`src/rtl/pipelined_adder_pkg.sv`:
```
// Shared types, defaults and helpers for the pipelined adder/subtractor.
// Imported by the interface and the top level.
package pipelined_adder_pkg;

    localparam int DEF_WIDTH  = 16;
    localparam int DEF_STAGES = 4;

    typedef enum logic {
        OP_ADD = 1'b0,
        OP_SUB = 1'b1
    } op_e;

    // The pipeline may move whenever the output register is empty or being drained.
    function automatic logic hs_advance(input logic out_valid, input logic out_ready);
        return !out_valid || out_ready;
    endfunction

    function automatic bit cfg_ok(input int width, input int stages);
        return (stages >= 1) && (stages <= width) && ((width % stages) == 0);
    endfunction

endpackage

```
`src/rtl/pipelined_adder_if.sv`:
```
// Operand/result valid-ready bundle for the pipelined adder.
// The slave modport is the adder's view; master is the source/consumer view.
interface pipelined_adder_if
    import pipelined_adder_pkg::*;
#(
    parameter int WIDTH = DEF_WIDTH
) ();

    logic             in_valid;
    logic             in_ready;
    logic [WIDTH-1:0] in_a;
    logic [WIDTH-1:0] in_b;
    logic             in_cin;
    logic             in_sub;
    logic             out_valid;
    logic             out_ready;
    logic [WIDTH-1:0] out_sum;
    logic             out_cout;
    logic             out_ovf;

    modport master (
        output in_valid, in_a, in_b, in_cin, in_sub, out_ready,
        input  in_ready, out_valid, out_sum, out_cout, out_ovf
    );

    modport slave (
        input  in_valid, in_a, in_b, in_cin, in_sub, out_ready,
        output in_ready, out_valid, out_sum, out_cout, out_ovf
    );

endinterface

```
`src/rtl/pipelined_adder_add_slice.sv`:
```
// Combinational SLICE-bit ripple adder built from a chain of full-adder cells.
// Also exposes the carry into the slice MSB so the last stage can derive overflow.
module add_slice #(
    parameter int SLICE = 4
) (
    input  logic [SLICE-1:0] a,
    input  logic [SLICE-1:0] b,
    input  logic             cin,
    output logic [SLICE-1:0] s,
    output logic             cout,
    output logic             c_msb_in
);

    logic [SLICE:0] c;

    always_comb begin
        c    = '0;
        s    = '0;
        c[0] = cin;
        for (int i = 0; i < SLICE; i++) begin
            s[i]   = a[i] ^ b[i] ^ c[i];
            c[i+1] = (a[i] & b[i]) | (c[i] & (a[i] ^ b[i]));
        end
    end

    assign cout     = c[SLICE];
    assign c_msb_in = c[SLICE-1];

endmodule

```
`src/rtl/pipelined_adder.sv`:
```
// Pipelined ripple-carry adder/subtractor: one SLICE-bit slice resolves per stage,
// with the carry and the not-yet-used operand bits registered between stages.
module pipelined_adder
    import pipelined_adder_pkg::*;
#(
    parameter int WIDTH  = DEF_WIDTH,
    parameter int STAGES = DEF_STAGES
) (
    input logic              clk,
    input logic              rst_n,
    pipelined_adder_if.slave bus
);

    localparam int SLICE = WIDTH / STAGES;

    if (!cfg_ok(WIDTH, STAGES)) begin : g_cfg_err
        $error("pipelined_adder: WIDTH=%0d must be a multiple of STAGES=%0d", WIDTH, STAGES);
    end

    logic                adv;

    logic [WIDTH-1:0]    a_src [STAGES];
    logic [WIDTH-1:0]    b_src [STAGES];
    logic [STAGES-1:0]   c_src;
    logic [STAGES-1:0]   v_src;

    logic [SLICE-1:0]    s_w [STAGES];
    logic [STAGES-1:0]   cout_w;
    logic [STAGES-1:0]   cmsb_w;

    // a_q words hold finished sum slices below the current stage and raw A above it.
    logic [WIDTH-1:0]    a_q [STAGES];
    logic [WIDTH-1:0]    a_d [STAGES];
    logic [WIDTH-1:0]    b_q [STAGES];
    logic [WIDTH-1:0]    b_d [STAGES];
    logic [STAGES-1:0]   carry_q, carry_d;
    logic [STAGES-1:0]   valid_q, valid_d;
    logic                ovf_q, ovf_d;

    logic                unused_ok;

    assign adv          = hs_advance(valid_q[STAGES-1], bus.out_ready);
    assign bus.in_ready = adv;

    always_comb begin
        a_src[0] = bus.in_a;
        b_src[0] = (op_e'(bus.in_sub) == OP_SUB) ? ~bus.in_b : bus.in_b;
        c_src    = '0;
        v_src    = '0;
        c_src[0] = (op_e'(bus.in_sub) == OP_SUB) ? 1'b1 : bus.in_cin;
        v_src[0] = bus.in_valid;
        for (int k = 1; k < STAGES; k++) begin
            a_src[k] = a_q[k-1];
            b_src[k] = b_q[k-1];
            c_src[k] = carry_q[k-1];
            v_src[k] = valid_q[k-1];
        end
    end

    for (genvar k = 0; k < STAGES; k++) begin : g_stage
        add_slice #(
            .SLICE (SLICE)
        ) u_slice (
            .a        (a_src[k][k*SLICE +: SLICE]),
            .b        (b_src[k][k*SLICE +: SLICE]),
            .cin      (c_src[k]),
            .s        (s_w[k]),
            .cout     (cout_w[k]),
            .c_msb_in (cmsb_w[k])
        );
    end

    // Every stage shifts together, valid or not, so bubbles never block later beats.
    always_comb begin
        a_d     = a_q;
        b_d     = b_q;
        carry_d = carry_q;
        valid_d = valid_q;
        ovf_d   = ovf_q;
        if (adv) begin
            for (int k = 0; k < STAGES; k++) begin
                a_d[k]                  = a_src[k];
                a_d[k][k*SLICE +: SLICE] = s_w[k];
                b_d[k]                  = b_src[k];
                carry_d[k]              = cout_w[k];
                valid_d[k]              = v_src[k];
            end
            ovf_d = cout_w[STAGES-1] ^ cmsb_w[STAGES-1];
        end
    end

    always_ff @(posedge clk or negedge rst_n) begin
        if (!rst_n) begin
            a_q     <= '{default: '0};
            b_q     <= '{default: '0};
            carry_q <= '0;
            valid_q <= '0;
            ovf_q   <= 1'b0;
        end else begin
            a_q     <= a_d;
            b_q     <= b_d;
            carry_q <= carry_d;
            valid_q <= valid_d;
            ovf_q   <= ovf_d;
        end
    end

    assign bus.out_valid = valid_q[STAGES-1];
    assign bus.out_sum   = a_q[STAGES-1];
    assign bus.out_cout  = carry_q[STAGES-1];
    assign bus.out_ovf   = ovf_q;

    // Operand B is fully consumed by the last stage; MSB carries matter only there.
    assign unused_ok = ^{b_q[STAGES-1], cmsb_w};

endmodule
```
`src/flat_wrapper.sv`:
```
// flat-port wrapper written by rule: the top's interface ports become plain ports
module pipelined_adder_flat import pipelined_adder_pkg::*;
#(
    parameter int WIDTH  = DEF_WIDTH,
    parameter int STAGES = DEF_STAGES
)
  (clk, rst_n, bus_in_valid, bus_in_a, bus_in_b, bus_in_cin, bus_in_sub, bus_out_ready, bus_in_ready, bus_out_valid, bus_out_sum, bus_out_cout, bus_out_ovf);
  pipelined_adder_if #(.WIDTH(WIDTH)) bus_i ();
  input logic clk;
  input logic rst_n;
  input wire logic [$bits(bus_i.in_valid)-1:0] bus_in_valid;
  input wire logic [$bits(bus_i.in_a)-1:0] bus_in_a;
  input wire logic [$bits(bus_i.in_b)-1:0] bus_in_b;
  input wire logic [$bits(bus_i.in_cin)-1:0] bus_in_cin;
  input wire logic [$bits(bus_i.in_sub)-1:0] bus_in_sub;
  input wire logic [$bits(bus_i.out_ready)-1:0] bus_out_ready;
  output wire logic [$bits(bus_i.in_ready)-1:0] bus_in_ready;
  output wire logic [$bits(bus_i.out_valid)-1:0] bus_out_valid;
  output wire logic [$bits(bus_i.out_sum)-1:0] bus_out_sum;
  output wire logic [$bits(bus_i.out_cout)-1:0] bus_out_cout;
  output wire logic [$bits(bus_i.out_ovf)-1:0] bus_out_ovf;
  assign bus_i.in_valid = bus_in_valid;
  assign bus_i.in_a = bus_in_a;
  assign bus_i.in_b = bus_in_b;
  assign bus_i.in_cin = bus_in_cin;
  assign bus_i.in_sub = bus_in_sub;
  assign bus_i.out_ready = bus_out_ready;
  assign bus_in_ready = bus_i.in_ready;
  assign bus_out_valid = bus_i.out_valid;
  assign bus_out_sum = bus_i.out_sum;
  assign bus_out_cout = bus_i.out_cout;
  assign bus_out_ovf = bus_i.out_ovf;
  pipelined_adder #(.WIDTH(WIDTH), .STAGES(STAGES)) u_core (.clk(clk), .rst_n(rst_n), .bus(bus_i));
endmodule
```
`config.mk`:
```
export PLATFORM = asap7
export DESIGN_NAME = pipelined_adder_flat
export DESIGN_NICKNAME = d
export VERILOG_FILES = /design/src/rtl/pipelined_adder_pkg.sv /design/src/rtl/pipelined_adder_if.sv /design/src/rtl/pipelined_adder_add_slice.sv /design/src/rtl/pipelined_adder.sv /design/src/flat_wrapper.sv
export SDC_FILE = /design/constraint.sdc
export NUM_CORES = 1
export LEC_CHECK = 0
export ABC_AREA = 1
export BUFFER_PORTS_ARGS = -buffer_cell BUFx4_ASAP7_75t_R
export CORE_UTILIZATION = 53
export CORNER = TC
export DETAILED_ROUTE_END_ITERATION = 12
export PLACE_DENSITY = 0.78
export SLEW_MARGIN = 30
export SYNTH_ARGS = -nofsm -noshare
export SYNTH_HDL_FRONTEND = slang
export SYNTH_SLANG_ARGS = --single-unit
```
`constraint.sdc`:
```
# times in ps, capacitances in fF
create_clock -name clk -period 430 [get_ports clk]
set_input_delay 86 -clock clk [delete_from_list [all_inputs] [get_ports clk]]
set_output_delay 86 -clock clk [all_outputs]
set_load 2 [all_outputs]
```
`asap7_excerpts/config.mk`:
```
# Excerpt of asap7/config.mk
# The design's config.mk overrides what is set with ?=.
export DONT_USE_CELLS          = *x1p*_ASAP7* *xp*_ASAP7*
export DONT_USE_CELLS          += SDF* ICG*
export PLACE_DENSITY ?= 0.60
export MIN_ROUTING_LAYER       ?= M2
export MIN_CLK_ROUTING_LAYER   ?= M4
export MAX_ROUTING_LAYER       ?= M7
```
`asap7_excerpts/tech.lef`:
```
# Excerpt of asap7/lef/asap7_tech_1x_201209.lef
LAYER M1
  TYPE ROUTING ;
  DIRECTION VERTICAL ;
  PITCH 0.036 ;
  WIDTH 0.018 ;
END M1
LAYER M2
  TYPE ROUTING ;
  DIRECTION HORIZONTAL ;
  WIDTH 0.018 ;
  PITCH 0.045 0.036 ;
END M2
LAYER M3
  TYPE ROUTING ;
  DIRECTION VERTICAL ;
  PITCH 0.036 ;
  WIDTH 0.018 ;
END M3
LAYER M4
  TYPE ROUTING ;
  DIRECTION HORIZONTAL ;
  PITCH 0.048 ;
  WIDTH 0.024 ;
END M4
LAYER M5
  TYPE ROUTING ;
  DIRECTION VERTICAL ;
  PITCH 0.048 ;
  WIDTH 0.024 ;
END M5
LAYER M6
  TYPE ROUTING ;
  DIRECTION HORIZONTAL ;
  PITCH 0.064 ;
  WIDTH 0.032 ;
END M6
LAYER M7
  TYPE ROUTING ;
  DIRECTION VERTICAL ;
  PITCH 0.064 ;
  WIDTH 0.032 ;
  TYPE ROUTING ;
  DIRECTION VERTICAL ;
END M7
# Excerpt of asap7/lef/asap7sc7p5t_28_R_1x_220121a.lef
SITE asap7sc7p5t
  CLASS CORE ;
  SIZE 0.054 BY 0.270 ;
END asap7sc7p5t
```
`asap7_excerpts/setRC.tcl`:
```
# Excerpt of asap7/setRC.tcl
# Resistance in kohm and capacitance in fF, per um of wire. Final timing uses extracted values instead.
set_layer_rc -layer M2 -resistance 4.62311E-02 -capacitance 1.84542E-01
set_layer_rc -layer M3 -resistance 3.63251E-02 -capacitance 1.53955E-01
set_layer_rc -layer M4 -resistance 2.03083E-02 -capacitance 1.89434E-01
set_layer_rc -layer M5 -resistance 1.93005E-02 -capacitance 1.71593E-01
set_layer_rc -layer M6 -resistance 1.18619E-02 -capacitance 1.76146E-01
set_layer_rc -layer M7 -resistance 1.25311E-02 -capacitance 1.47030E-01
set_wire_rc -signal -resistance 3.23151E-02 -capacitance 1.73323E-01
set_wire_rc -clock -resistance 5.13971E-02 -capacitance 1.44549E-01
```
`asap7_excerpts/cells.lib`:
```
/* Parts of the Liberty data used for synthesis and timing (excerpt, values as in the source).
   Cells: for some kinds of gate, the type with the most instances after synthesis of the first run.
   Some cells of the worst setup path after synthesis of the first run are included. Some of that
   path's arcs have their delay table, with only the index points near the path's slews and loads.
   Of an arc's conditions, only those that set its delay on the path are kept. The other tables are
   samples, cut to their first index points. All files have the units and conditions of the first.
   Everything else is left out. */
/* asap7/lib/NLDM/asap7sc7p5t_INVBUF_RVT_TT_nldm_220122.lib.gz */
library (asap7sc7p5t_INVBUF_RVT_TT_nldm_211120) {
  delay_model : table_lookup;
  capacitive_load_unit (1,ff);
  leakage_power_unit : "1pW";
  time_unit : "1ps";
  voltage_unit : "1V";
  nom_temperature : 25;
  nom_voltage : 0.7;
  operating_conditions (PVT_0P7V_25C) {
    process : 1;
    temperature : 25;
    voltage : 0.7;
  }
  lu_table_template (delay_template_7x7_x1) {
    variable_1 : input_net_transition;
    variable_2 : total_output_net_capacitance;
  }
  cell (BUFx2_ASAP7_75t_R) {
    area : 0.0729;
    pin (Y) {
      direction : output;
      function : "A";
      timing () {
        related_pin : "A";
        timing_sense : positive_unate;
        timing_type : combinational;
        cell_rise (delay_template_7x7_x1) {
          index_1 ("5, 10, 20, 40, 80");
          index_2 ("2.88, 5.76, 11.52");
          values ( \
            "20.4947, 26.5415, 38.1179", \
            "22.2233, 28.3809, 39.8884", \
            "25.515, 31.5351, 43.0399", \
            "31.04, 37.1229, 48.6769", \
            "38.488, 44.615, 56.2311" \
          );
        }
      }
    }
    pin (A) {
      direction : input;
      capacitance : 0.534279;
    }
  }
  cell (INVx1_ASAP7_75t_R) {
    area : 0.04374;
    leakage_power () {
      value : 51.1588;
    }
    pin (Y) {
      direction : output;
      function : "!A";
      timing () {
        related_pin : "A";
        timing_sense : negative_unate;
        timing_type : combinational;
        cell_fall (delay_template_7x7_x1) {
          index_1 ("20, 40");
          index_2 ("0.72, 1.44, 2.88");
          values ( \
            "10.1061, 13.3743, 18.4017", \
            "13.269, 17.8226, 24.5832" \
          );
        }
      }
    }
    pin (A) {
      direction : input;
      capacitance : 0.619928;
    }
  }
}
/* asap7/lib/NLDM/asap7sc7p5t_OA_RVT_TT_nldm_211120.lib.gz */
library (asap7sc7p5t_OA_RVT_TT_nldm_211120) {
  lu_table_template (delay_template_7x7_x1) {
    variable_1 : input_net_transition;
    variable_2 : total_output_net_capacitance;
  }
  cell (OAI21x1_ASAP7_75t_R) {
    area : 0.11664;
    leakage_power () {
      value : 140.085;
    }
    pin (Y) {
      direction : output;
      function : "(!A1 * !A2) + (!B)";
      timing () {
        related_pin : "B";
        timing_sense : negative_unate;
        timing_type : combinational;
        when : "(!A1 * A2)";
        cell_fall (delay_template_7x7_x1) {
          index_1 ("40, 80, 160");
          index_2 ("0.72, 1.44");
          values ( \
            "15.9785, 19.4435", \
            "20.6534, 25.3402", \
            "26.772, 32.9743" \
          );
        }
      }
    }
    pin (A1) {
      direction : input;
      capacitance : 1.1124;
    }
    pin (A2) {
      direction : input;
      capacitance : 0.952497;
    }
    pin (B) {
      direction : input;
      capacitance : 1.25069;
    }
  }
}
/* asap7/lib/NLDM/asap7sc7p5t_SEQ_RVT_TT_nldm_220123.lib */
library (asap7sc7p5t_SEQ_RVT_TT_nldm_220123) {
  power_lut_template (passive_power_template_7x1) {
    variable_1 : input_transition_time;
  }
  cell (DFFASRHQNx1_ASAP7_75t_R) {
    area : 0.37908;
    leakage_power () {
      value : 288.555;
    }
    pin (QN) {
      direction : output;
      function : "IQN";
    }
    pin (CLK) {
      direction : input;
      capacitance : 0.462899;
      internal_power () {
        when : "(!D * !RESETN * !SETN * !QN)";
        rise_power (passive_power_template_7x1) {
          index_1 ("5, 10, 20");
          values ( \
            "0.267014, 0.264108, 0.259228" \
          );
        }
      }
    }
    pin (D) {
      direction : input;
      capacitance : 0.561679;
    }
    pin (RESETN) {
      direction : input;
      capacitance : 0.73979;
    }
    pin (SETN) {
      direction : input;
      capacitance : 1.07945;
    }
    ff (IQN,IQNN) {
      clear : "!SETN";
      clocked_on : "CLK";
      next_state : "!D";
      preset : "!RESETN";
    }
  }
}
/* asap7/lib/NLDM/asap7sc7p5t_SIMPLE_RVT_TT_nldm_211120.lib.gz */
library (asap7sc7p5t_SIMPLE_RVT_TT_nldm_211120) {
  lu_table_template (delay_template_7x7_x1) {
    variable_1 : input_net_transition;
    variable_2 : total_output_net_capacitance;
  }
  cell (FAx1_ASAP7_75t_R) {
    area : 0.20412;
    pin (CON) {
      direction : output;
      function : "(!A * !B) + (!A * !CI) + (!B * !CI)";
      timing () {
        related_pin : "B";
        timing_sense : negative_unate;
        timing_type : combinational;
        when : "(A * !CI)";
        cell_fall (delay_template_7x7_x1) {
          index_1 ("20, 40, 80");
          index_2 ("0.72, 1.44");
          values ( \
            "20.4718, 24.7767", \
            "26.1427, 31.0518", \
            "34.0301, 40.6195" \
          );
        }
      }
    }
    pin (SN) {
      direction : output;
      function : "(A * B * !CI) + (A * !B * CI) + (!A * B * CI) + (!A * !B * !CI)";
      timing () {
        related_pin : "CON";
        timing_sense : negative_unate;
        timing_type : combinational_rise;
        when : "(!A * !B * CI)";
        cell_rise (delay_template_7x7_x1) {
          index_1 ("20, 40");
          index_2 ("0.72, 1.44");
          values ( \
            "16.4957, 20.8847", \
            "21.7195, 27.3014" \
          );
        }
      }
    }
    pin (A) {
      direction : input;
      capacitance : 1.82696;
    }
    pin (B) {
      direction : input;
      capacitance : 1.99671;
    }
    pin (CI) {
      direction : input;
      capacitance : 1.49446;
    }
  }
  cell (NAND2x1_ASAP7_75t_R) {
    area : 0.08748;
    leakage_power () {
      value : 91.2355;
    }
    pin (Y) {
      direction : output;
      function : "(!A) + (!B)";
    }
    pin (A) {
      direction : input;
      capacitance : 0.990183;
    }
    pin (B) {
      direction : input;
      capacitance : 0.990331;
    }
  }
  cell (XOR2x2_ASAP7_75t_R) {
    area : 0.16038;
    pin (Y) {
      direction : output;
      function : "(A * !B) + (!A * B)";
      timing () {
        related_pin : "A";
        timing_sense : negative_unate;
        timing_type : combinational;
        when : "B";
        cell_fall (delay_template_7x7_x1) {
          index_1 ("40, 80, 160");
          index_2 ("1.44, 2.88, 5.76");
          values ( \
            "34.4458, 37.431, 42.6306", \
            "39.7311, 42.7322, 47.9061", \
            "46.8109, 49.8376, 55.0485" \
          );
        }
      }
    }
    pin (A) {
      direction : input;
      capacitance : 0.920837;
    }
    pin (B) {
      direction : input;
      capacitance : 0.972031;
    }
  }
}
```
Word-level counts from Yosys, hierarchy flattened:

Cells that the tools add are included.

* equality and inequality tests: 0
* shift operators: 0
* $add $sub $neg: 0
* multipliers: 0
* order comparisons: 0
* bitwise gates (word level): 82
* reductions and logical operators: 2
* divide/modulo/power cells: 0
* muxes and demuxes: 2

Operators with widths (count)
* $xor A1 B1 Y1: 33
* $and A1 B1 Y1: 32
* $mux W16: 1
* $not A16 Y16: 1
* $or A1 B1 Y1: 16
* $logic_not A1 Y1: 1
* $logic_or A1 B1 Y1: 1
* $mux W1: 1

* input bits: 38
* bits in writable memories: 0
* memories: 0
* word-level logic and storage cells: 96
* memory bits (read-only): 0
* bits in registers: 121
* bits in latches: 0
* output and inout port bits: 20

Depth between registers and ports, before layout:

Gate-level depths: netlist of the first run.

* depth in word-level cells: 11
* gate-level depth with buffers: 11
* gate-level depth less buffers: 10

Modules after synthesis:

A second synthesis of the first run with hierarchy kept.

* cell total of the unflattened synthesis: 477
* area, all modules: 72.725 um^2

Modules (own cells, without submodules)
* pipelined_adder: cells each 429, area an instance 67.126 um^2, sequential area each 36.771 um^2, instances 1
* add_slice: cells each 12, area an instance 1.400 um^2, sequential area each 0.000 um^2, instances 4

Least setup slack after synthesis of the first run:

No wires, ideal clock.

* path type: in2reg
* start: in bus_in_sub
* end: reg u_core.a_q[51] (netlist bit)
* setup slack: 7.1 ps
* buffers on the path: 2
* library setup time: 27.8 ps
* arrival time: 395.2 ps
* stages on the path: 11
* required time: 402.2 ps
* cells stage by stage: BUFx2 -> BUFx2 -> XOR2x2 -> FAx1 -> INVx1 -> FAx1 -> INVx1 -> FAx1 -> FAx1 -> OAI21x1 -> OAI21x1

* longest elaborated chain between the ends: 9
* elaborated cells on any way between the ends: 16
* those cells by class: mux: 2; bitwise: 14

RTL lines
* from (decl): line flat_wrapper.sv:15 `input wire logic [$bits(bus_i.in_sub)-1:0] bus_in_sub;`
* $mux W16: line pipelined_adder.sv:47 `b_src[0] = (op_e'(bus.in_sub) == OP_SUB) ? ~bus.in_b : bus.in_b;`
* $xor A1 B1 Y1: line pipelined_adder_add_slice.sv:22 `c[i+1] = (a[i] & b[i]) | (c[i] & (a[i] ^ b[i]));`
* $and A1 B1 Y1: line pipelined_adder_add_slice.sv:22
* $or A1 B1 Y1: line pipelined_adder_add_slice.sv:22
* $and A1 B1 Y1: line pipelined_adder_add_slice.sv:22
* $or A1 B1 Y1: line pipelined_adder_add_slice.sv:22
* $and A1 B1 Y1: line pipelined_adder_add_slice.sv:22
* $or A1 B1 Y1: line pipelined_adder_add_slice.sv:22
* $xor A1 B1 Y1 *: line pipelined_adder_add_slice.sv:21 `s[i] = a[i] ^ b[i] ^ c[i];`
* net u_core.g_stage[0].u_slice.s[3]: line pipelined_adder_add_slice.sv:9 `output logic [SLICE-1:0] s,`
* to (signal assigned): line pipelined_adder.sv:94 `a_q <= '{default: '0};`
* to (signal assigned): line pipelined_adder.sv:100 `a_q <= a_d;`
* to (decl): line pipelined_adder.sv:32 `logic [WIDTH-1:0] a_q [STAGES];`

Mark *: on every way through the listed nets, which the timed path passes. The rest lies on a longest branch.
A chain may end at the register's enable or synchronous reset.

Worst setup path in the final report of the first run:

* start: reg u_core.b_q[28] (netlist bit)
* end: reg u_core.ovf_q (netlist: u_core.bus.out_ovf)

* longest elaborated chain between the ends: 10
* elaborated cells on any way between the ends: 11
* those cells by class: bitwise: 11

RTL lines
* from (decl): line pipelined_adder.sv:34 `logic [WIDTH-1:0] b_q [STAGES];`
* from (signal assigned): line pipelined_adder.sv:95 `b_q <= '{default: '0};`
* from (signal assigned): line pipelined_adder.sv:101 `b_q <= b_d;`
* $xor A1 B1 Y1: line pipelined_adder_add_slice.sv:22
* $and A1 B1 Y1: line pipelined_adder_add_slice.sv:22
* $or A1 B1 Y1 *: line pipelined_adder_add_slice.sv:22
* $and A1 B1 Y1 *: line pipelined_adder_add_slice.sv:22
* $or A1 B1 Y1 *: line pipelined_adder_add_slice.sv:22
* $and A1 B1 Y1 *: line pipelined_adder_add_slice.sv:22
* $or A1 B1 Y1 *: line pipelined_adder_add_slice.sv:22
* $and A1 B1 Y1: line pipelined_adder_add_slice.sv:22
* $or A1 B1 Y1: line pipelined_adder_add_slice.sv:22
* $xor A1 B1 Y1 *: line pipelined_adder.sv:88 `ovf_d = cout_w[STAGES-1] ^ cmsb_w[STAGES-1];`
* to (signal assigned): line pipelined_adder.sv:104 `ovf_q <= ovf_d;`
* to (decl): line pipelined_adder.sv:38 `logic ovf_q, ovf_d;`

Mark *: on every way between the ends. The rest lies on a longest branch, timed or not.

The excerpt's cells in the synthesized netlist of the first run:

Instances and area
* OAI21x1: count 111, area of all instances 12.947 um^2
* INVx1: count 99, area of all instances 4.330 um^2
* DFFASRHQNx1: count 97, area of all instances 36.771 um^2
* NAND2x1: count 82, area of all instances 7.173 um^2
* BUFx2: count 22, area of all instances 1.604 um^2
* FAx1: count 16, area of all instances 3.266 um^2
* XOR2x2: count 3, area of all instances 0.481 um^2
* other types (8): count 36, area of all instances 4.578 um^2
* all cells: count 466, area of all instances 71.150 um^2

Cell delays on the worst setup path before layout of the first run:

No wires, ideal clock.

* path type: in2reg
* input arrival: 86.0 ps

Arc by arc
* BUFx2: pins A->Y, edges rise->rise, input transition 0.0 ps, output load 7.31 fF, cell delay 27.8 ps
* BUFx2: pins A->Y, edges rise->rise, input transition 35.6 ps, output load 8.82 fF, cell delay 42.0 ps
* XOR2x2: pins A->Y, edges rise->fall, input transition 42.4 ps, output load 2.00 fF, cell delay 35.9 ps
* FAx1: pins B->CON, edges fall->rise, input transition 14.1 ps, output load 0.62 fF, cell delay 22.5 ps
* INVx1: pins A->Y, edges rise->fall, input transition 33.0 ps, output load 1.49 fF, cell delay 16.5 ps
* FAx1: pins CI->CON, edges fall->rise, input transition 18.0 ps, output load 0.62 fF, cell delay 21.7 ps
* INVx1: pins A->Y, edges rise->fall, input transition 34.0 ps, output load 2.00 fF, cell delay 18.9 ps
* FAx1: pins B->CON, edges fall->rise, input transition 21.2 ps, output load 2.00 fF, cell delay 35.8 ps
* FAx1: pins B->CON, edges rise->fall, input transition 54.6 ps, output load 1.25 fF, cell delay 33.1 ps
* FAx1: pins CON->SN, edges fall->rise, input transition 37.3 ps, output load 1.25 fF, cell delay 25.0 ps
* OAI21x1: pins B->Y, edges rise->fall, input transition 50.3 ps, output load 1.25 fF, cell delay 20.0 ps
* OAI21x1: pins B->Y, edges fall->rise, input transition 22.3 ps, output load 0.56 fF, cell delay 9.9 ps

* arrival time: 395.2 ps
* required time: 402.2 ps
* setup slack: 7.1 ps

==> impl_metrics.ini, run 1 <==
[route]
drt_drc_violations_left = 0
vias_per_cell = 5.637
wirelength_um = 1000
wl_per_cell_um = 1.458
via_count = 3867
drt_iter0_markers = 113
first_pass_iters = 3
drtAntennaViolNets = 0

[placed_design]
dpl.hpwl_um = 686.3
port_buffers = 57
gp_congestion = 0.5458
placed_area_um2 = 80.41

[cells_and_area]
syn_to_final_growth_pct = 17.48
utilization_pct = 63.79
drive_above_1_share_pct = 16.61
design_area_um2 = 83.59
layout.nets = 651
antennaDiodeCount = 0

[timing]
slew_headroom_pct = 68.90
worstMarginPinSlew_ps = 99.51
timing.final.hold_violations = 0
setup_viol = 0
timing.setup.tns_ps = 0
drv_slew = 0
hold_slack_ps = 27.51
rsz0062_at_grt = false
timing.final.crit_share_pct = 81.78
fmaxAchievable_ghz = 2.844
clock_skew_ps = 4.618
finalCriticalPeriod_ps = 351.7

[logic_synthesis]
synth_top_area_share_pct = 51.68
synth_area_um2 = 71.15
ys_seq_area_share_pct = 51.68
ys_warn_count = 1
avgSynthCellArea_um2 = 0.1527
synth_cell_types = 15
synthCells = 466
yosys.area.top_type = DFFASRHQNx1
synth_area_leaders = DFFASRHQNx1 (52%), OAI21x1 (18%), NAND2x1 (10%)
ys_seq_elements = 97

[flow_run]
cap_violations = 0

[worst_setup_path]
crit_chain = INVx1 > FAx1 > INVx1 > FAx1 > INVx1 > FAx1 > INVx1 > FAx1 > XNOR2x2 > OAI21x1
critical_path_class = reg2reg
max_stage_delay_ps = 58
startpoint_type = register
end_kind = register
required_ps = 475
slowest_stage = DFFASRHQNx1
cp.arrival_ps = 396
crit_fanout = 2

[grt]
grt_pass1_wl_um = 1753
grt_overflow = 0
grt_max_degree = 163
grt_pass1_vias = 3787
grtUsageTotal_pct = 7.452

[cts]
cts_root_buf = BUFx4
cts.repair.resized = 0
clock_latency_ps = 65
cts_setup_buffers = 0
clockBufferDepth = 2
cts_made_buffers = 9
htreeDepth = 3
cts_tree = done
path_clk_slew_ps = 28
cts.sinks = 97
cts_hold_buf = 0

[floorplanning]
die_h_um = 13.59
core_area_um2 = 131.0
pin_count = 58
die_w_um = 13.59
row_count = 42
die-area_um2 = 184.6
initial_utilization_pct = 54.29

[outcome]
outcome = complete, no violations

[power]
power_leakage_nw = 50.23
ir_drop_v = 0.004105
pwr_density_cell_nw_per_um2 = 14030

[min_path]
hp-class = in2async
routing by layer:
metal | vias to the layer above | wire, um | GRT usage (%)
M6 | 0 | 0 | 0
M4 | 43 | 86 | 2.285
M3 | 174 | 488 | 13.73
M1 | 1504 | - | -
M5 | 0 | 47 | 3.514
M7 | - | 0 | 0
M2 | 2146 | 377 | 17.58
stage by stage:
step,instances,setup slack [ps],power [mW]
6_report,686,78.35,1.172
5_1_grt,686,60.94,1.223
4_1_cts,682,72.85,1.167
3_5_place_dp,666,34.85,1.024
3_3_place_gp,666,42.67,1.015
2_1_floorplan,562,7.055,0.9595
where the power goes:
part	switching, mW	leakage (nW)	internal (mW)	total [mW]
registers	0.0666	16.8	0.427	0.494
logic	0.320	31.4	0.211	0.531
clock network	0.0874	1.98	0.0599	0.147
total	0.474	50.2	0.699	1.17
cell type report:
cell class | instances | area [um2]
clock buffers | 12 | 1.341
clock inverters | 4 | 0.3208
fillers | 660 | 47.46
inverters | 100 | 4.403
multi-input cells | 228 | 26.35
flip-flops and latches | 97 | 36.77
well taps | 84 | 2.449
tie cells | 97 | 4.243
repair buffers | 64 | 7.713
cell usage after synthesis:
cell,count
INVx3,1
NAND2x1,82
BUFx6f,3
BUFx2,22
NOR2x2,1
DFFASRHQNx1,97
XNOR2x2,14
FAx1,16
OR2x2,1
BUFx3,7
XOR2x2,3
BUFx4f,8
INVx1,99
TIEHIx1,1
OAI21x1,111
logic make-up after synthesis:
group                    share of synthesized area [%]
AND/OR/NAND/NOR                                  10.41
buffers and inverters                            11.23
XOR/XNOR                                         3.832
other                                          0.06148
flip-flops                                       51.68
AO/OA/AOI/OAI                                    18.20
adder cells (fa/ha/maj)                          4.590
cell usage in the layout, fill, tap and decap left out:
cell type / instances
BUFx10: 1
BUFx16f: 2
BUFx2: 1
BUFx24: 2
BUFx3: 2
BUFx4: 66
BUFx8: 2
DFFASRHQNx1: 97
FAx1: 16
INVx1: 99
INVx3: 4
INVx5: 1
NAND2x1: 82
NOR2x2: 1
OAI21x1: 111
OR2x2: 1
TIEHIx1: 97
XNOR2x2: 14
XOR2x2: 3
sequential cells by signal, summed over array words and instances, names as in the netlist:
signal,cells
u_core.carry_q,4
u_core.b_q,24
u_core.a_q,48
u_core.valid_q,4
u_core.bus.out_ovf,1
u_core.bus.out_sum,16
critical path, delay by kind of cell, from the launching register on:
family | cells | cell delay [ps]
AO/OA/AOI/OAI | 1 | 13
XOR/XNOR | 1 | 44
adder cells (fa/ha/maj) | 4 | 132
buffers and inverters | 4 | 82
flip-flops | 1 | 58
worst paths after layout:
path	slack [ps]	from	depth (start not counted)	to
max in group asynchronous	328	rst_n	2	u_core.valid_q[0]$_DFFE_PN0P_
hold / removal	28	rst_n	1	u_core.bus.out_sum[11]$_DFFE_PN0P_
min in group clk	38	bus_in_a[6]	3	u_core.a_q[54]$_DFFE_PN0P_
setup reg to reg	78	u_core.b_q[28]$_DFFE_PN0P_	10	u_core.bus.out_ovf$_DFFE_PN0P_
setup / recovery	78	u_core.b_q[28]$_DFFE_PN0P_	10	u_core.bus.out_ovf$_DFFE_PN0P_
hold reg to reg	51	u_core.a_q[39]$_DFFE_PN0P_	1	u_core.a_q[23]$_DFFE_PN0P_
(Power assumes the default switching activity.)
==> run 2, diff against run 1 <==
clock period = 305 ps   (was 430 ps; I/O delays follow)
==> run 2 against run 1 <==
Critical path type unchanged. The flow now finishes with violations (setup timing). Non-clock buffer count increased by 13. Global-route usage fell by 0.32 points. Die area unchanged. Clock skew fell by 0.65 ps.
==> impl_metrics.ini, run 2 (synthesis gave the netlist of run 1 again) <==
[power]
ir_drop_v = 0.005817
pwr_density_cell_nw_per_um2 = 20010
power_mw = 1.677
power_leakage_nw = 49.94

[timing]
setup_ws_ps = -6.470
timing.setup.tns_ps = -6.470
hold_slack_ps = 2.257
timing.final.crit_share_pct = 102.1
slew_headroom_pct = 52.97
drv_slew = 0
timing.final.hold_violations = 0
rsz0062_at_grt = true
clock_skew_ps = 3.968
worstMarginPinSlew_ps = 150.5
fmaxAchievable_ghz = 3.211
setup_viol = 1
finalCriticalPeriod_ps = 311.5

[route]
first_pass_iters = 3
via_count = 3846
vias_per_cell = 5.502
drt_iter0_markers = 86
wirelength_um = 975
drtAntennaViolNets = 0
drt_drc_violations_left = 0
wl_per_cell_um = 1.395

[outcome]
violations = setup timing
outcome = finished with violations

[worst_setup_path]
critical_path_class = reg2reg
critPathLaunch = u_core.carry_q[2]$_DFFE_PN0P_
required_ps = 349
max_stage_delay_ps = 63
cpMostUsedCell = FAx1
cp.arrival_ps = 356
critical-path-top-delay-family = adder cells
startpoint_type = register
crit_fanout = 2
end_kind = register
crit_chain = INVx2 > FAx1 > INVx1 > FAx1 > INVx1 > FAx1 > INVx1 > FAx1 > XNOR2x2 > OAI21x1
path_buf_inv = 4
slowest_stage = DFFASRHQNx1
reg2reg_from = u_core.carry_q[2]$_DFFE_PN0P_

[placed_design]
dpl.hpwl_um = 698.2
port_buffers = 57
gp_congestion = 0.5308
post-place-ws_ps = -49.92

[cts]
path_clk_slew_ps = 29
cts_tree = done
cts_made_buffers = 9
cts_hold_buf = 0
cts.sinks = 97
clockBufferDepth = 2
htreeDepth = 3
cts_root_buf = BUFx4
clock_latency_ps = 65

[cells_and_area]
layout_common_cells = OAI21x1 (111), DFFASRHQNx1 (97), TIEHIx1 (97)
top_register = u_core.a_q
layout.nets = 664
drive_above_1_share_pct = 19.02
utilization_pct = 63.97
seqCellArea_um2 = 36.77
syn_to_final_growth_pct = 17.83
largest_reg_flops = 48
num-fill-cells = 666
antennaDiodeCount = 0
layout_commonest_cell = OAI21x1
multi_input_area_um2 = 26.35

[grt]
grt_overflow = 0
grt_pass1_vias = 3695
grt_pass1_wl_um = 1695
grtUsageTotal_pct = 7.136
grt_max_degree = 65

[min_path]
hp-class = in2async

[floorplanning]
pin_count = 58
row_count = 42
die_w_um = 13.59
initial_utilization_pct = 54.29
die-area_um2 = 184.6
core_area_um2 = 131.0
die_h_um = 13.59

[flow_run]
cap_violations = 0
[run 2: cell types whose count changed in the layout (fill, tap and decap cells not counted), sizes merged]
cell / change
BUF: +12
INV: +1
[run 2: metal layers]
layer	global-route usage, %	vias to the layer above	share of wire [%]	routed length (um)
M3	12.80	163	47	463
M1	-	1530	-	-
M4	2.505	32	8.7	85
M5	2.595	0	3.7	36
M7	0	-	0	0
M6	0	0	0	0
M2	17.64	2121	40	389
[run 2: worst reg2reg max path, stage delays in order (launching register included)]
cell         delay (ps)
DFFASRHQNx1          63
INVx2                13
FAx1                 22
INVx1                17
FAx1                 23
INVx1                17
FAx1                 28
INVx1                20
FAx1                 32
XNOR2x2              44
OAI21x1              12
[run 2: cell type report]
type | count | area share [%]
Sequential cell | 97 | 43.86
Multi-Input combinational cell | 228 | 31.43
Timing Repair Buffer | 77 | 9.304
Inverter | 100 | 5.322
Tie cell | 97 | 5.061
Tap cell | 84 | 2.922
Clock buffer | 11 | 1.583
Clock inverter | 5 | 0.5217
[run 2: through the flow]
stage | instance area [um2] | cells
after floorplan | 75.76 | 562
after global placement | 81.87 | 681
after detailed placement | 81.87 | 681
after CTS | 83.73 | 698
after global routing | 83.84 | 699
final | 83.84 | 699
[run 2: timing repair]
action,in CTS,in global routing
cloned,0,0
setup endpoints to repair,4,5
setup buffers,1,1
hold endpoints to repair,0,0
pin swaps,6,4
gates resized for setup,1,1
[run 2: final timing paths]
check	end	slack [ps]	depth (start not counted)
max in group asynchronous	u_core.a_q[57]$_DFFE_PN0P_	200	2
min	u_core.valid_q[2]$_DFFE_PN0P_	2	1
max reg2reg	u_core.bus.out_ovf$_DFFE_PN0P_	-6	10
max	u_core.bus.out_ovf$_DFFE_PN0P_	-6	10
min reg2reg	u_core.bus.out_sum[4]$_DFFE_PN0P_	50	1
min in group clk	u_core.valid_q[0]$_DFFE_PN0P_	13	3
[run 2: where the power goes]
group	internal (mW)	total (mW)	switching [mW]
logic	0.310	0.763	0.453
registers	0.602	0.697	0.0950
clock network	0.0893	0.217	0.128
total	1.00	1.68	0.676
==> run 3, diff against run 2 <==
ABC_AREA = 0   (was 1)
CORE_UTILIZATION = 30   (was 53)
PLACE_DENSITY = 0.51   (was 0.78)
==> run 3 against run 2 <==
The flow still finishes with violations (setup timing). Combinational power grew 8.0%. Core utilization shrank 27 points. Critical path type unchanged. Largest power group unchanged. Non-clock buffer count stayed put. Count of clock-buffer cells in the layout increased by 2. Design area grew 0.59%. Hold slack better by 4.0 ps. Register-to-register slack lost 14 ps. Critical path depth is the same. Area after synthesis fell by 1.0%. Synthesized cell count fell by 4.7%.
==> impl_metrics.ini, run 3 <==
[outcome]
outcome = finished with violations
violations = setup timing

[cells_and_area]
antennaDiodeCount = 0
layout_common_cells = DFFASRHQNx1 (97), TIEHIx1 (97), OA21x2 (83)
largest_reg_flops = 48
layout.nets = 633
multi_input_area_um2 = 26.68
syn_to_final_growth_pct = 19.75
design_area_um2 = 84.33
num-fill-cells = 1127
seqCellArea_um2 = 36.77
drive_above_1_share_pct = 34.59
top_register = u_core.a_q

[cts]
clock_latency_ps = 66
path_clk_slew_ps = 29
htreeDepth = 3
cts_root_buf = BUFx4
cts_tree = done
cts.sinks = 97
clockBufferDepth = 2
cts_hold_buf = 0
cts_made_buffers = 9

[route]
drt_iter0_markers = 57
drt_drc_violations_left = 0
wl_per_cell_um = 1.718
via_count = 4177
first_pass_iters = 3
wirelength_um = 1196
vias_per_cell = 6.001
drtAntennaViolNets = 0

[logic_synthesis]
avgSynthCellArea_um2 = 0.1586
synth_comb_area_leader = compound AO/OA/AOI/OAI gates
synthCells = 444
synth-xor-area-share_pct = 3.872
synth_area_leaders = DFFASRHQNx1 (52%), OA21x2 (12%), OAI21x1 (8.0%)
ys_seq_area_share_pct = 52.22
synth_compound_area_share_pct = 27.31
synth-simple-area-share_pct = 2.070
synth_cell_types = 18
ys_warn_count = 1
yosysMostFrequentCell = DFFASRHQNx1
ys_top_cells_by_count = DFFASRHQNx1 (97), OA21x2 (83), INVx1 (68)
synthFlopType = DFFASRHQNx1
synth_top_area_share_pct = 52.22
yosys.area.top_type = DFFASRHQNx1
async_flop_share_pct = 100.0
ys_seq_elements = 97
synth_adder_area_share_pct = 4.638
synth_area_um2 = 70.42

[floorplanning]
row_count = 56
pin_count = 58
die_w_um = 17.32
initial_utilization_pct = 30.48
die-area_um2 = 300.0
die_h_um = 17.32
core_area_um2 = 231.1

[placed_design]
placed_area_um2 = 82.03
gp_congestion = 0.5040
post-place-ws_ps = -36.04
dpl.hpwl_um = 794.8
port_buffers = 57

[worst_setup_path]
reg2reg_from = u_core.b_q[28]$_DFFE_PN0P_
max_stage_delay_ps = 62
end_kind = register
critical_path_class = reg2reg
startpoint_type = register
cpMostUsedCell = FAx1
r2r_slack_ps = -21
cp.arrival_ps = 375
worstRegToRegCells = 10
crit_fanout = 2
crit_chain = INVx2 > FAx1 > INVx1 > FAx1 > INVx1 > FAx1 > INVx1 > FAx1 > OAI21x1 > OA21x2
required_ps = 355
slowest_stage = DFFASRHQNx1
r2r_end = u_core.bus.out_sum[15]$_DFFE_PN0P_

[power]
power_mw = 1.765
power_leakage_nw = 52.56
ir_drop_v = 0.004718
pwr_density_cell_nw_per_um2 = 20930

[grt]
grt_util_m4_pct = 1.427
grtUsagem2_pct = 12.34
grt_max_degree = 97
grt_pass1_vias = 4126
grtUsageTotal_pct = 5.161
grt_overflow = 0
m3_usage_pct = 9.572
grt_pass1_wl_um = 2021
busiest_layer = M2

[timing]
timing.final.crit_share_pct = 106.8
drv_slew = 0
slew_headroom_pct = 58.09
clock_skew_ps = 4.461
worstMarginPinSlew_ps = 134.1
hold_slack_ps = 6.296
rsz0062_at_grt = true
timing.final.hold_violations = 0
fmaxAchievable_ghz = 3.070
finalCriticalPeriod_ps = 325.7
setup_viol = 3
timing.setup.tns_ps = -41.42
setup_ws_ps = -20.69

[flow_run]
cap_violations = 0

[min_path]
hp-class = in2async
## run 3: cell count changes in the layout (fill, tap and decap cells not counted), sizes merged, moves of 15 or more
cell   previous run  this run
OAI21           111        48
AO21              0        15
NAND2            82         1
AOI21             0        33
OA21              0        83
INV             105        72
## run 3: layout make-up
type	instances	share of cell area [%]
Inverter	69	3.752
Sequential cell	97	43.60
Timing Repair Buffer	77	9.855
Tie cell	97	5.031
Tap cell	112	3.873
Clock inverter	3	0.2939
Multi-Input combinational cell	228	31.64
Clock buffer	13	1.954
## run 3: how the worst max path moves through the flow
stage                          startpoint                                 end  slack [ps]  cells past startpoint
6_report       u_core.b_q[28]$_DFFE_PN0P_  u_core.bus.out_sum[15]$_DFFE_PN0P_         -21                     10
5_1_grt        u_core.b_q[28]$_DFFE_PN0P_  u_core.bus.out_sum[15]$_DFFE_PN0P_         -36                     10
4_1_cts        u_core.b_q[28]$_DFFE_PN0P_  u_core.bus.out_sum[15]$_DFFE_PN0P_         -21                     10
3_5_place_dp                   bus_in_sub          u_core.a_q[51]$_DFFE_PN0P_         -36                     10
3_3_place_gp                   bus_in_sub          u_core.a_q[51]$_DFFE_PN0P_         -29                     10
2_1_floorplan                  bus_in_sub          u_core.a_q[51]$_DFFE_PN0P_         -33                     11
## run 3: repair_timing
action,4_1_cts,5_1_grt
gates resized for setup,5,4
endpoints found under the setup margin,6,7
setup buffers,1,2
pin swaps,7,1
## run 3: cell families (layout without fill, tap and decap cells)
kind of cell | Yosys count | count (layout)
other cells | 1 | 97
flops | 97 | 97
buf+inv | 118 | 162
fa+ha+maj | 16 | 16
xor+xnor | 17 | 17
simple gates | 16 | 16
compound gates | 179 | 179
## run 3: metal layers
metal | wire (um) | part of all wire (%)
M5 | 50 | 4.2
M2 | 517 | 43
M4 | 70 | 5.9
M6 | 0 | 0
M3 | 557 | 47
M7 | 0 | 0
## run 3: through the flow
stage / cells / util, %
after floorplan: 540 / -
after global placement: 677 / 35.50
after detailed placement: 677 / 35.50
after CTS: 694 / 36.40
after global routing: 696 / 36.50
final: 696 / 36.50
## run 3: worst max-delay path: cells and delay by family, from the launching register on
kind                       cells  cell delay (ps)
AOI/OAI and AO/OA              2               38
DFF                            1               62
adders and majority gates      4              138
buffers and inverters          4               69
## run 3: where the power goes
group | switching [mW] | internal, mW
clock network | 0.124 | 0.104
registers | 0.0992 | 0.613
logic | 0.408 | 0.416
